### config.mk
export PLATFORM = asap7
export DESIGN_NAME = seg7_scan_decoder_flat
export DESIGN_NICKNAME = d
export VERILOG_FILES = /design/src/rtl/seg7_scan_decoder_if.sv /design/src/rtl/seg7_scan_decoder.sv /design/src/flat_wrapper.sv
export SDC_FILE = /design/constraint.sdc
export NUM_CORES = 1
export LEC_CHECK = 0
export BUFFER_PORTS_ARGS = -buffer_cell BUFx2_ASAP7_75t_R
export CORE_ASPECT_RATIO = 0.75
export CORE_MARGIN = 1
export CORE_UTILIZATION = 35
export CORNER = WC
export CTS_BUF_LIST = BUFx4_ASAP7_75t_R BUFx8_ASAP7_75t_R BUFx16f_ASAP7_75t_R
export CTS_CLUSTER_DIAMETER = 50
export DETAILED_ROUTE_END_ITERATION = 16
export GPL_TIMING_DRIVEN = 0
export RECOVER_POWER = 25
export SLEW_MARGIN = 20
export SYNTH_ARGS = -nofsm -noshare
export SYNTH_HDL_FRONTEND = slang
export SYNTH_SLANG_ARGS = --single-unit
### constraint.sdc
# times in ps, capacitances in fF
create_clock -name clock -period 1010 [get_ports clock]
set_clock_uncertainty 15 [all_clocks]
set_input_delay 202 -clock clock [delete_from_list [all_inputs] [get_ports clock]]
set_output_delay 202 -clock clock [all_outputs]
set_load 5 [all_outputs]
### src/rtl/seg7_scan_decoder_if.sv
// Multiplexed 7-segment bus as seen by the scan decoder: the display side drives
// digit_sel/segments and the decoder returns the reconstructed value and status.
interface seg7_scan_decoder_if #(
    parameter int NDIG = 8
);
    logic [NDIG-1:0]   digit_sel;
    logic [6:0]        segments;
    logic [NDIG*4-1:0] value;
    logic              frame_valid;
    logic              bad_pattern;
    logic              bad_select;
    logic [NDIG-1:0]   digit_seen;

    modport master (
        output digit_sel, segments,
        input  value, frame_valid, bad_pattern, bad_select, digit_seen
    );

    modport slave (
        input  digit_sel, segments,
        output value, frame_valid, bad_pattern, bad_select, digit_seen
    );
endinterface

### src/rtl/seg7_scan_decoder.sv
// Reads back a time-multiplexed hex display: de-glitches each digit with a
// stability run counter, decodes glyphs to nibbles and publishes full frames.
module seg7_scan_decoder #(
    parameter int NDIG   = 8,
    parameter int STABLE = 3
) (
    input  logic                clock,
    input  logic                reset,
    seg7_scan_decoder_if.slave  bus
);
    localparam int SW = NDIG + 7;
    localparam logic [7:0] RUN_MAX = 8'(STABLE);
    localparam logic [7:0] RUN_CAP = 8'(STABLE - 2);

    logic [SW-1:0]     samp_reg;
    logic [7:0]        run_reg;
    logic [7:0]        run_next;
    logic [3:0]        shadow_reg [NDIG];
    logic [NDIG*4-1:0] shadow_flat;
    logic [NDIG*4-1:0] value_reg;
    logic [NDIG-1:0]   digit_seen_reg;
    logic              frame_valid_reg;
    logic              bad_pattern_reg;
    logic              bad_select_reg;

    logic [SW-1:0]   sample_in;
    logic            same;
    logic            capture;
    logic [NDIG-1:0] samp_sel;
    logic [6:0]      samp_seg;
    logic            one_hot;
    logic            legal;
    logic [3:0]      nibble;
    logic [NDIG-1:0] digit_hit;
    logic            frame_done;

    assign sample_in = {bus.digit_sel, bus.segments};
    assign same      = (sample_in == samp_reg);
    assign samp_sel  = samp_reg[SW-1:7];
    assign samp_seg  = samp_reg[6:0];
    assign one_hot   = (samp_sel != '0) && ((samp_sel & (samp_sel - 1'b1)) == '0);
    // The incoming sample matching samp is the sample that brings run to STABLE-1.
    assign capture   = same && (run_reg == RUN_CAP);
    assign frame_done = &digit_seen_reg;

    always_comb begin
        run_next = 8'd0;
        if (same) begin
            run_next = (run_reg == RUN_MAX) ? RUN_MAX : run_reg + 8'd1;
        end
    end

    always_comb begin
        legal  = 1'b1;
        nibble = 4'h0;
        unique case (samp_seg)
            7'h3F: nibble = 4'h0;
            7'h06: nibble = 4'h1;
            7'h5B: nibble = 4'h2;
            7'h4F: nibble = 4'h3;
            7'h66: nibble = 4'h4;
            7'h6D: nibble = 4'h5;
            7'h7D: nibble = 4'h6;
            7'h07: nibble = 4'h7;
            7'h7F: nibble = 4'h8;
            7'h6F: nibble = 4'h9;
            7'h77: nibble = 4'hA;
            7'h7C: nibble = 4'hB;
            7'h39: nibble = 4'hC;
            7'h5E: nibble = 4'hD;
            7'h79: nibble = 4'hE;
            7'h71: nibble = 4'hF;
            default: legal = 1'b0;
        endcase
    end

    always_ff @(posedge clock) begin
        if (reset) begin
            samp_reg        <= '0;
            run_reg         <= 8'd0;
            value_reg       <= '0;
            frame_valid_reg <= 1'b0;
            bad_pattern_reg <= 1'b0;
            bad_select_reg  <= 1'b0;
        end else begin
            samp_reg        <= sample_in;
            run_reg         <= run_next;
            frame_valid_reg <= frame_done;
            bad_pattern_reg <= capture && one_hot && !legal;
            bad_select_reg  <= capture && !one_hot;
            if (frame_done) begin
                value_reg <= shadow_flat;
            end
        end
    end

    genvar gi;
    generate
        for (gi = 0; gi < NDIG; gi++) begin : g_digit
            assign digit_hit[gi] = capture && one_hot && legal && samp_sel[gi];
            assign shadow_flat[gi*4 +: 4] = shadow_reg[gi];

            // A completed frame restarts collection, keeping any capture from the same cycle.
            always_ff @(posedge clock) begin
                if (reset) begin
                    shadow_reg[gi]     <= 4'h0;
                    digit_seen_reg[gi] <= 1'b0;
                end else begin
                    if (digit_hit[gi]) begin
                        shadow_reg[gi] <= nibble;
                    end
                    if (frame_done) begin
                        digit_seen_reg[gi] <= digit_hit[gi];
                    end else if (digit_hit[gi]) begin
                        digit_seen_reg[gi] <= 1'b1;
                    end
                end
            end
        end
    endgenerate

    assign bus.value       = value_reg;
    assign bus.frame_valid = frame_valid_reg;
    assign bus.bad_pattern = bad_pattern_reg;
    assign bus.bad_select  = bad_select_reg;
    assign bus.digit_seen  = digit_seen_reg;
endmodule

### src/flat_wrapper.sv
// flat-port wrapper written by rule: the top's interface ports become plain ports
module seg7_scan_decoder_flat 
#(
    parameter int NDIG   = 8,
    parameter int STABLE = 3
)
  (clock, reset, bus_digit_sel, bus_segments, bus_value, bus_frame_valid, bus_bad_pattern, bus_bad_select, bus_digit_seen);
  seg7_scan_decoder_if #(.NDIG(NDIG)) bus_i ();
  input  logic clock;
  input  logic reset;
  input wire logic [$bits(bus_i.digit_sel)-1:0] bus_digit_sel;
  input wire logic [$bits(bus_i.segments)-1:0] bus_segments;
  output wire logic [$bits(bus_i.value)-1:0] bus_value;
  output wire logic [$bits(bus_i.frame_valid)-1:0] bus_frame_valid;
  output wire logic [$bits(bus_i.bad_pattern)-1:0] bus_bad_pattern;
  output wire logic [$bits(bus_i.bad_select)-1:0] bus_bad_select;
  output wire logic [$bits(bus_i.digit_seen)-1:0] bus_digit_seen;
  assign bus_i.digit_sel = bus_digit_sel;
  assign bus_i.segments = bus_segments;
  assign bus_value = bus_i.value;
  assign bus_frame_valid = bus_i.frame_valid;
  assign bus_bad_pattern = bus_i.bad_pattern;
  assign bus_bad_select = bus_i.bad_select;
  assign bus_digit_seen = bus_i.digit_seen;
  seg7_scan_decoder #(.NDIG(NDIG), .STABLE(STABLE)) u_core (.clock(clock), .reset(reset), .bus(bus_i));
endmodule
; Word level (Yosys, flattened, before mapping)
; Memories as Yosys holds them, arrays and structs flattened. A register that Yosys moved wholly into a read port is not among the register bits.
; Cells that the tools add are included.
[totals]
ff_bits = 34
ram_bits = 32
in_bits = 17
output_inout_bits = 43
elab_cells = 129
mem_count = 1
[op_classes]
addsub = 2
eq_ne = 19
n_mux = 53
n_bitwise = 10
n_reduce_logical = 30
[mem_list]
columns = memory, words, width, read_ports, rd_ports_with_merged_regs, wr, line
row1 = u_core.shadow_reg, 8, 4, 8, 8, 8, seg7_scan_decoder.sv:18  ; logic [3:0] shadow_reg [NDIG];
[ops]
columns = op, count
row1 = "7-bit == test, second input constant", 12
row2 = 4-bit case mux with 15 select lines, 1
row3 = 1-bit two-way mux, 43
row4 = 4-bit two-way mux, 8
row5 = 2-bit nonzero test, 8
row6 = 16-bit OR reduction, 1
row7 = 15-bit == test, 1
row8 = "7-bit by 3-bit == test with 1-bit output, second input constant", 2
row9 = "7-bit by 6-bit == test with 1-bit output, second input constant", 2
row10 = 1-bit logical AND, 14
row11 = "8-bit by 1-bit adder with 8-bit output, second input constant", 1
row12 = 8-bit AND, 1
row13 = "8-bit by 1-bit == test with 1-bit output, second input constant", 1
row14 = "8-bit by 2-bit == test with 1-bit output, second input constant", 1
row15 = 8-bit logical NOT, 1
row16 = 1-bit OR, 8
row17 = 8-bit AND reduction, 1
row18 = 8-bit nonzero test, 1
row19 = "8-bit by 1-bit subtractor with 8-bit output, second input constant", 1
row20 = 3-bit OR reduction, 1
row21 = 1-bit logical NOT, 2
row22 = 2-bit two-way mux, 1
row23 = 2-bit OR reduction, 1
row24 = 1-bit inverter, 1

; Depth between registers and ports, before layout
; Gate-level depths: netlist of the first run.
[logic_depth]
ltp_word = 11
depth_mapped = 9
depth_no_buf = 6

; Least setup slack after synthesis of the first run
; OpenSTA, ideal clock, no wires.
[synth_path]
path_type = input -> register
from = input port bus_digit_sel[7]
to = memory u_core.shadow_reg[7][0], in the netlist u_core.shadow_reg[1][12]
setup_time_ps = 28.3
arrival_ps = 577.0
required_time_ps = 966.7
slack_ps = 389.7
stages = 8
n_path_buf = 2
path_cell_list = XNOR2x2 > OR4x1 > OR4x1 > BUFx6f > OR5x1 > BUFx6f > AOI21x1 > OA21x2
[synth_lines]
columns = element, line
row1 = from (decl), flat_wrapper.sv:11  ; input wire logic [$bits(bus_i.digit_sel)-1:0] bus_digit_sel;
row2 = to (decl), seg7_scan_decoder.sv:18

==> summary.txt, run 1 <==
Outcome
  – Status: completed

Yosys
  – Synth cell types: 32
  – Synth Flop Type: DFFHQNx1
  – Synthesized instance count: 493
  – Synth area leader: DFFHQNx1
  – Yosys synthesis warning count: 1
  – Synth area leaders: DFFHQNx1, AO211x2, OAI22x1
  – Net count after synthesis: 510
  – Post-synth top cells: DFFHQNx1, INVx1, NOR2x1
  – Number of synthesized register bits: 98
  – Synthesized cell area: 72.2 sq um
  – Sequential area share after synthesis: 39.6%
  – Asr flop ratio synth: 0%
  – Count leader, synth: DFFHQNx1
  – Top cell type's share of synthesized area: 39.6%
  – Syn_area_per_cell: 0.146 sq um

Setup path
  – Reg2reg path depth: 8
  – WP buf/inv: 2
  – Cell Chain, Critical Path: XNOR2x2 > OR4x1 > OR4x1 > BUFx2 > OR5x1 > BUFx6f > AOI21x1 > OA21x2
  – Worst reg2reg path startpoint: u_core.samp_reg[12]
  – Crit-path slowest cell: DFFHQNx1
  – Critical Path End: u_core.shadow_reg[1][13]
  – Crit-path max FO: 10
  – Arrival time at the worst endpoint: 656 ps
  – CP endpoint kind: register
  – CP peak stage delay: 126 ps
  – Critical Path Stages: 8
  – WP data required: 1074 ps
  – Setup CP Type: reg2reg
  – Reg2reg end: u_core.shadow_reg[1][13]
  – Startpoint types: register
  – CP startpoint: u_core.samp_reg[12]
  – Delay-heaviest family, CP: simple AND/OR/NAND/NOR gates
  – Critical Path Most Common Cell: OR4x1
  – R2R setup slack: 417 ps

Die
  – Full die area: 268 sq um
  – Chip Width: 18.6 um
  – I/O pin count: 60
  – Die H: 14.4 um
  – Initial core utilization: 36.0%
  – # rows: 45
  – Core area: 201 sq um

Timing
  – Tcrit/Tclk final: 58.7%
  – # setup viols final: 0
  – Least-Margin Pin Slew: 152 ps
  – RSZ-0062 raised after global routing: no
  – Fmax achieved: 1690 MHz
  – Setup TNS: 0 ps
  – Min Tclk post-route: 593 ps
  – Final-report hold violation count: 0
  – Final Max Tran Viols: 0
  – Relative slew slack: 52.4%

Pwr
  – Psw: 42.0 uW
  – Clock power frac: 33.6%
  – Pwr dens: 1940 nW/um^2
  – Peak VDD IR: 0.777 mV
  – Sw Ratio: 26.6%
  – P_leak: 1010 nW
  – Comb pwr share: 8.3%
  – Sequential power share: 58.0%
  – Internal Power: 115 uW

CTS
  – Clock-pin slew on the worst setup and hold paths: 47 ps
  – Post-CTS sizing: 0
  – CTS root buffer: BUFx4
  – Post-CTS setup buffer count: 0
  – CTS tree: done
  – H-tree Lvls: 3
  – Clock Tree Buf Depth: 2
  – Clock sinks: 98
  – CTS Buf Count: 9
  – Worst-skew pair later-pin latency: 99 ps
  – CTS Hold Bufs: 0

Detailed routing
  – DR pass1 iterations: 4
  – Via count: 4487
  – Antenna Nets Post-Route: 0
  – M4 routed WL: 94 um
  – Vias per cell: 6.83
  – DR WL/cell: 2.00 um
  – DR WL M3: 571 um
  – Drt drc: 0
  – Iter 0 DRT Violations: 88
  – WL M2: 629 um
  – Post-Route WL: 1320 um

Final layout
  – Ant diodes: 0
  – Layout cell share with drive strength beyond 1: 42.3%
  – Final Util: 40.4%
  – Post-layout nets: 579
  – Layout area overhead: 12.4%
  – Fin area: 81.1 sq um

Place
  – Number of buffers added on ports: 58
  – Hpwl dp: 994 um
  – Routability cong.: 0.563
  – Placed instance area: 79.0 sq um

Run
  – Count of max-cap constraint violations: 0

GRT
  – Via count of the first global-routing pass: 4216
  – Pin count of the biggest net entering global routing: 19
  – Global-route wire length before repair: 2100 um
  – Grt ovf: 0
  – Total Routing Usage GR: 6.11%

Worst hold path
  – Hold Crit Class: reg2reg
[routing by layer]
metal  part of all wire [%]  vias up  track usage, %
M2                       48     2438            15.6
M5                      1.7        0            1.25
M1                        -     1847               -
M6                        0        0               0
M4                      7.1       30            2.33
M7                        0        -               0
M3                       43      172            10.8
[per-stage QoR]
stage | power [mW] | std cells | hold slack (ps) | setup WS [ps]
6_report | 0.158 | 657 | 58.6 | 417
5_1_grt | 0.162 | 657 | 62.5 | 406
4_1_cts | 0.158 | 657 | 59.5 | 435
3_5_place_dp | 0.109 | 641 | 63.1 | 342
3_3_place_gp | 0.108 | 641 | 62.5 | 343
2_1_floorplan | 0.106 | 493 | 60.2 | 390
[worst min path at each step]
stage	startpoint	endpoint	slack [ps]	cells past startpoint
floorplan	bus_value[11]	bus_value[11]	60	1
global placement	bus_value[14]	bus_value[14]	63	1
detailed placement	bus_value[29]	bus_value[29]	63	1
CTS	u_core.shadow_reg[1][8]	bus_value[24]	60	1
global route	u_core.shadow_reg[1][8]	bus_value[24]	63	1
finish	u_core.shadow_reg[1][8]	bus_value[24]	59	1
[layout by cell type (no fill, tap or decap)]
master and n:
INVx5 4, CKINVDCx8 1, OAI21x1 1, OA211x2 4
BUFx3 3, OA31x2 2, BUFx5 2, XNOR2x1 3
NOR2x1 41, NAND2x1 9, AO211x2 40, OR2x2 12
OR3x1 21, OR5x1 3, BUFx6f 2, INVx1 60
AND4x2 3, CKINVDCx6p67 1, AND2x2 18, AO21x1 8
BUFx4 9, AOI21x1 13, AND4x1 9, BUFx2 80
BUFx8 1, OA21x2 36, OAI22x1 40, XNOR2x2 13
DFFHQNx1 98, AOI211x1 2, AND5x1 4, XOR2x2 2
AND3x1 8, OR2x4 1, BUFx4f 5, OR4x1 7
OR5x2 1
[layout make-up]
type                            count  area (sq um)
Fill cell                         957           120
Multi-Input combinational cell    301          37.9
Sequential cell                    98          28.6
Timing Repair Buffer               58          4.23
Buffer                             34          2.97
Inverter                           60          2.62
Tap cell                           90          2.62
Clock buffer                       10          1.09
Clock inverter                      6          1.08
[cell families (layout without fill, tap and decap cells)]
| kind of cell | after synthesis | after routing | share of synthesized area, % |
|---|---|---|---|
| compound gates | 146 | 146 | 31.1 |
| xor+xnor | 18 | 18 | 4.06 |
| buf+inv | 94 | 168 | 7.86 |
| flops | 98 | 98 | 39.6 |
| simple gates | 137 | 137 | 17.4 |
[power groups by stage]
stage          clock, mW  combinational [mW]  sequential, mW
2_1_floorplan          0              0.0107          0.0952
3_3_place_gp           0              0.0130          0.0954
3_5_place_dp           0              0.0131          0.0954
4_1_cts           0.0538              0.0132          0.0914
5_1_grt           0.0566              0.0137          0.0916
6_report          0.0530              0.0131          0.0914
Power figures use the tool's default switching activity.
==> inputs of run 2 (changes only) <==
- clock period: 1010 -> 500 ps (I/O delays scaled with it)
==> summary.txt, run 2 (synthesis results as in run 1) <==
Outcome
  – Status: finished, violations left
  – Failing checks: negative setup slack

Setup path
  – Cell Chain, Critical Path: XNOR2x2 > OR4x1 > OR4x1 > OR5x1 > BUFx6f > AOI21x1 > OA21x2
  – CP peak stage delay: 93 ps
  – WP buf/inv: 1
  – Startpoint types: register
  – Reg2reg end: u_core.shadow_reg[1][12]
  – CP startpoint: u_core.samp_reg[12]
  – Arrival time at the worst endpoint: 571 ps
  – Crit-path slowest cell: DFFHQNx1
  – CP endpoint kind: register
  – Delay-heaviest family, CP: simple AND/OR/NAND/NOR gates
  – R2R setup slack: -7 ps
  – Reg2reg path depth: 7
  – Setup CP Type: reg2reg
  – Worst reg2reg path startpoint: u_core.samp_reg[12]
  – Critical Path Most Common Cell: OR4x1
  – WP data required: 564 ps
  – Crit-path max FO: 4

Final layout
  – Layout cell share with drive strength beyond 1: 45.3%
  – Ant diodes: 0
  – Layout area overhead: 16.8%
  – Post-layout nets: 606
  – # fillers: 971
  – Register area: 28.6 sq um
  – Multi-input combinational cell area: 38.1 sq um
  – Commonest non-fill, non-tap cell in the layout: DFFHQNx1
  – Fin area: 84.3 sq um
  – Most frequent cells in the layout: DFFHQNx1, BUFx2, INVx1

Detailed routing
  – Iter 0 DRT Violations: 75
  – Antenna Nets Post-Route: 0
  – Vias per cell: 6.78
  – DR WL/cell: 1.95 um
  – Via count: 4637
  – DR pass1 iterations: 4
  – Drt drc: 0
  – Post-Route WL: 1340 um

Place
  – Pre-CTS setup slack: -68.8 ps
  – Placed instance area: 79.1 sq um
  – Hpwl dp: 988 um
  – Routability cong.: 0.557
  – Number of buffers added on ports: 58

Worst hold path
  – Hold Crit Class: in2reg
  – Worst Hold Launch: bus_segments[5]
  – Hold endpoint: u_core.samp_reg[5]
  – Cells on Worst Hold Path: 2

Pwr
  – Pwr dens: 3910 nW/um^2
  – Peak VDD IR: 1.34 mV
  – P_leak: 1080 nW
  – Total power: 330 uW

Timing
  – Least-Margin Pin Slew: 134 ps
  – Final Max Tran Viols: 0
  – Tcrit/Tclk final: 101%
  – RSZ-0062 raised after global routing: yes
  – Final-report hold violation count: 0
  – Min Tclk post-route: 507 ps
  – # setup viols final: 20
  – Relative slew slack: 58.0%
  – Fmax achieved: 1970 MHz
  – Final setup margin: -6.72 ps

Die
  – Initial core utilization: 36.0%
  – Full die area: 268 sq um
  – Core area: 201 sq um
  – I/O pin count: 60
  – Die H: 14.4 um
  – # rows: 45
  – Chip Width: 18.6 um

CTS
  – Worst-skew pair later-pin latency: 100 ps
  – CTS root buffer: BUFx4
  – CTS Hold Bufs: 0
  – CTS tree: done
  – Clock sinks: 98
  – Clock-pin slew on the worst setup and hold paths: 47 ps
  – Clock Tree Buf Depth: 2
  – H-tree Lvls: 3
  – CTS Buf Count: 9

GRT
  – Pin count of the biggest net entering global routing: 19
  – Via count of the first global-routing pass: 4370
  – Total Routing Usage GR: 6.17%
  – Global-route wire length before repair: 2150 um
  – Grt ovf: 0

Run
  – Count of max-cap constraint violations: 0
run 2: worst register-to-register path, stage delays in order, from the launching register on:
cell and delay, ps:
DFFHQNx1 93, XNOR2x2 59, OR4x1 60, OR4x1 76, OR5x1 78, BUFx6f 34, AOI21x1 30, OA21x2 40
run 2: per-stage QoR:
step / utilization [%] / TNS [ps] / hold slack (ps) / cells
global route: 42.0 / -528 / 8.31 / 684
finish: 42.0 / -66.9 / 12.1 / 684
global placement: 39.4 / -1301 / 62.5 / 641
detailed placement: 39.4 / -1516 / 62.7 / 641
floorplan: - / -108 / 60.2 / 493
CTS: 41.9 / -144 / 11.3 / 683
run 2: layout make-up:
type / instances / share of cell area, %
flip-flops and latches: 98 / 33.9
inverters: 60 / 3.13
well taps: 90 / 3.11
plain buffers: 32 / 3.75
multi-input cells: 302 / 45.2
repair buffers: 86 / 8.02
clock buffers: 11 / 1.68
clock inverters: 5 / 1.18
run 2: timing repair:
action                     CTS  global route
cloned                       1             1
setup buffers               25             2
setup endpoints to repair   45            46
resized for setup           14             5
pin swaps                   40             8
run 2: metal layers:
metal / up-vias / share of wire, % / wire, um / track usage (%)
M4: 38 / 7.3 / 98 / 2.19
M2: 2504 / 46 / 613 / 15.5
M5: 0 / 1.9 / 25 / 1.22
M1: 1903 / - / - / -
M3: 192 / 45 / 600 / 11.2
M7: - / 0 / 0 / 0
M6: 0 / 0 / 0 / 0
run 2: how the worst max path moves through the flow:
stage | end | slack (ps) | cells past startpoint
floorplan | u_core.shadow_reg[1][12] | -27 | 8
global route | u_core.shadow_reg[1][14] | -18 | 7
global placement | u_core.shadow_reg[1][13] | -63 | 9
detailed placement | u_core.shadow_reg[1][14] | -69 | 6
CTS | u_core.shadow_reg[1][13] | -19 | 8
finish | u_core.shadow_reg[1][12] | -7 | 7
run 2: power breakdown:
| group | switching [mW] | internal [mW] | total (mW) | leakage (nW) |
|---|---|---|---|---|
| clock | 0.0684 | 0.0480 | 0.116 | 36.1 |
| combinational | 0.0160 | 0.0136 | 0.0304 | 795 |
| sequential | 0.000988 | 0.182 | 0.183 | 251 |
| total | 0.0853 | 0.243 | 0.330 | 1080 |
==> inputs of run 3 (changes only) <==
==> constraint.sdc (replaced) <==
# times in ps, capacitances in fF
create_clock -name clock -period 500 [get_ports clock]
set_clock_uncertainty 15 [all_clocks]
set_input_delay 0 -clock clock [delete_from_list [all_inputs] [get_ports clock]]
set_output_delay 0 -clock clock [all_outputs]
set_load 5 [all_outputs]
==> summary.txt, run 3 (synthesis results as in run 1) <==
Outcome
  – Status: finished, violations left
  – Failing checks: negative setup slack

Die
  – Chip Width: 18.6 um
  – Die H: 14.4 um
  – I/O pin count: 60
  – Full die area: 268 sq um
  – Initial core utilization: 36.0%
  – # rows: 45
  – Core area: 201 sq um

Pwr
  – Comb pwr share: 11.0%
  – Sequential power share: 54.5%
  – P_leak: 1150 nW
  – Clock power frac: 34.5%
  – Psw: 86.4 uW
  – Internal Power: 248 uW
  – Sw Ratio: 25.7%
  – Peak VDD IR: 1.40 mV
  – Pwr dens: 3780 nW/um^2

Detailed routing
  – DR WL/cell: 1.88 um
  – Antenna Nets Post-Route: 0
  – DR WL M3: 666 um
  – WL M2: 626 um
  – Iter 0 DRT Violations: 93
  – Vias per cell: 6.55
  – DR pass1 iterations: 4
  – Via count: 4890
  – M4 routed WL: 83 um
  – Drt drc: 0
  – Post-Route WL: 1400 um
  – DR top layer: M5

Place
  – Routability cong.: 0.557
  – Placed Instances: 641
  – Number of buffers added on ports: 58
  – Hpwl dp: 988 um
  – Placed instance area: 79.1 sq um

CTS
  – CTS tree: done
  – CTS root buffer: BUFx4
  – H-tree Lvls: 3
  – Clock Tree Buf Depth: 2
  – Clock sinks: 98
  – CTS Buf Count: 9
  – Worst-skew pair later-pin latency: 99 ps
  – Clock-pin slew on the worst setup and hold paths: 47 ps

Setup path
  – Setup CP Type: reg2reg
  – CP endpoint kind: register
  – Startpoint types: register
  – Worst reg2reg path startpoint: u_core.samp_reg[4]
  – Reg2reg end: u_core.shadow_reg[1][12]
  – WP data required: 564 ps
  – Crit-path max FO: 4
  – Arrival time at the worst endpoint: 573 ps
  – CP startpoint: u_core.samp_reg[4]
  – R2R setup slack: -10 ps
  – Reg2reg path depth: 7

GRT
  – Grt ovf: 0
  – Via count of the first global-routing pass: 4706
  – Global-route wire length before repair: 2280 um
  – Pin count of the biggest net entering global routing: 19
  – Total Routing Usage GR: 6.54%

Timing
  – Min Tclk post-route: 510 ps
  – # setup viols final: 24
  – Tcrit/Tclk final: 102%
  – Relative slew slack: 58.6%
  – Least-Margin Pin Slew: 132 ps
  – Final setup margin: -9.77 ps
  – RSZ-0062 raised after global routing: yes
  – Final-report hold violation count: 0
  – Fmax achieved: 1960 MHz
  – Final Max Tran Viols: 0

Final layout
  – Layout cell share with drive strength beyond 1: 50.5%
  – Post-layout nets: 668
  – Fin area: 88.8 sq um
  – Most frequent cells in the layout: BUFx2, DFFHQNx1, INVx1
  – Final Util: 44.2%
  – Commonest non-fill, non-tap cell in the layout: BUFx2
  – Fin cells: 746
  – Layout area overhead: 23.1%
  – Ant diodes: 0

Worst hold path
  – Hold Crit Class: in2reg
  – Worst Hold Launch: reset
  – Hold endpoint: u_core.bus.bad_pattern
  – Cells on Worst Hold Path: 4

Run
  – Count of max-cap constraint violations: 0
==> run 3: changes by cell type in the layout (fill, tap and decap cells not counted), sizes merged <==
cell	previous run	this run
AOI21	14	13
BUF	129	192
==> run 3: through the flow <==
step | hold WS, ps | setup TNS, ps | worst slack [ps] | power [mW]
after floorplan | -4.06 | -108 | -27.0 | 0.213
after global placement | 25.2 | -1250 | -61.5 | 0.218
after detailed placement | 26.0 | -1463 | -68.8 | 0.218
after CTS | 11.4 | -144 | -19.3 | 0.338
after global routing | 14.8 | -558 | -19.0 | 0.345
final | 14.0 | -98.2 | -9.77 | 0.336
==> run 3: routing by layer <==
layer	global-route usage (%)	vias up
M1	-	2026
M2	15.8	2664
M3	12.7	162
M4	2.10	38
M5	1.22	0
M6	0	0
M7	0	-
==> run 3: how the worst max path moves through the flow <==
stage / to / slack (ps) / cells past startpoint
final: u_core.shadow_reg[1][12] / -10 / 7
after global routing: u_core.shadow_reg[1][14] / -19 / 8
after floorplan: u_core.shadow_reg[1][12] / -27 / 8
after CTS: u_core.shadow_reg[1][13] / -19 / 8
after global placement: u_core.shadow_reg[1][6] / -62 / 6
after detailed placement: u_core.shadow_reg[1][14] / -69 / 6
==> run 3: power by group through the flow <==
stage | clock network, mW | registers, mW | logic (mW)
after floorplan | 0 | 0.192 | 0.0211
after global placement | 0 | 0.192 | 0.0255
after detailed placement | 0 | 0.192 | 0.0257
after CTS | 0.119 | 0.183 | 0.0360
after global routing | 0.124 | 0.183 | 0.0385
final | 0.116 | 0.183 | 0.0369
==> run 3: area by class of cell <==
cell class	instances	area, sq um
tap	90	2.62
clock inverter	5	0.991
clock buffer	11	1.41
multi-input combinational	301	38.0
timing repair buffer	148	11.3
sequential	98	28.6
buffer	33	3.31
inverter	60	2.64
fill	939	112
==> run 3: repair_timing <==
item                                   4_1_cts  5_1_grt
setup endpoints to repair                   45       46
gates cloned                                 1        0
setup buffers                               25        2
resized for setup                           14        4
hold buffers                                62        0
pin swaps                                   40       10
endpoints found under the hold margin       23        0
==> run 3: critical path, stage by stage, from the launching register on <==
cell and delay [ps]:
DFFHQNx1 93, XNOR2x2 58, OR4x1 60, OR4x1 77, OR5x1 80, BUFx6f 35, AOI21x1 30, OA21x2 40
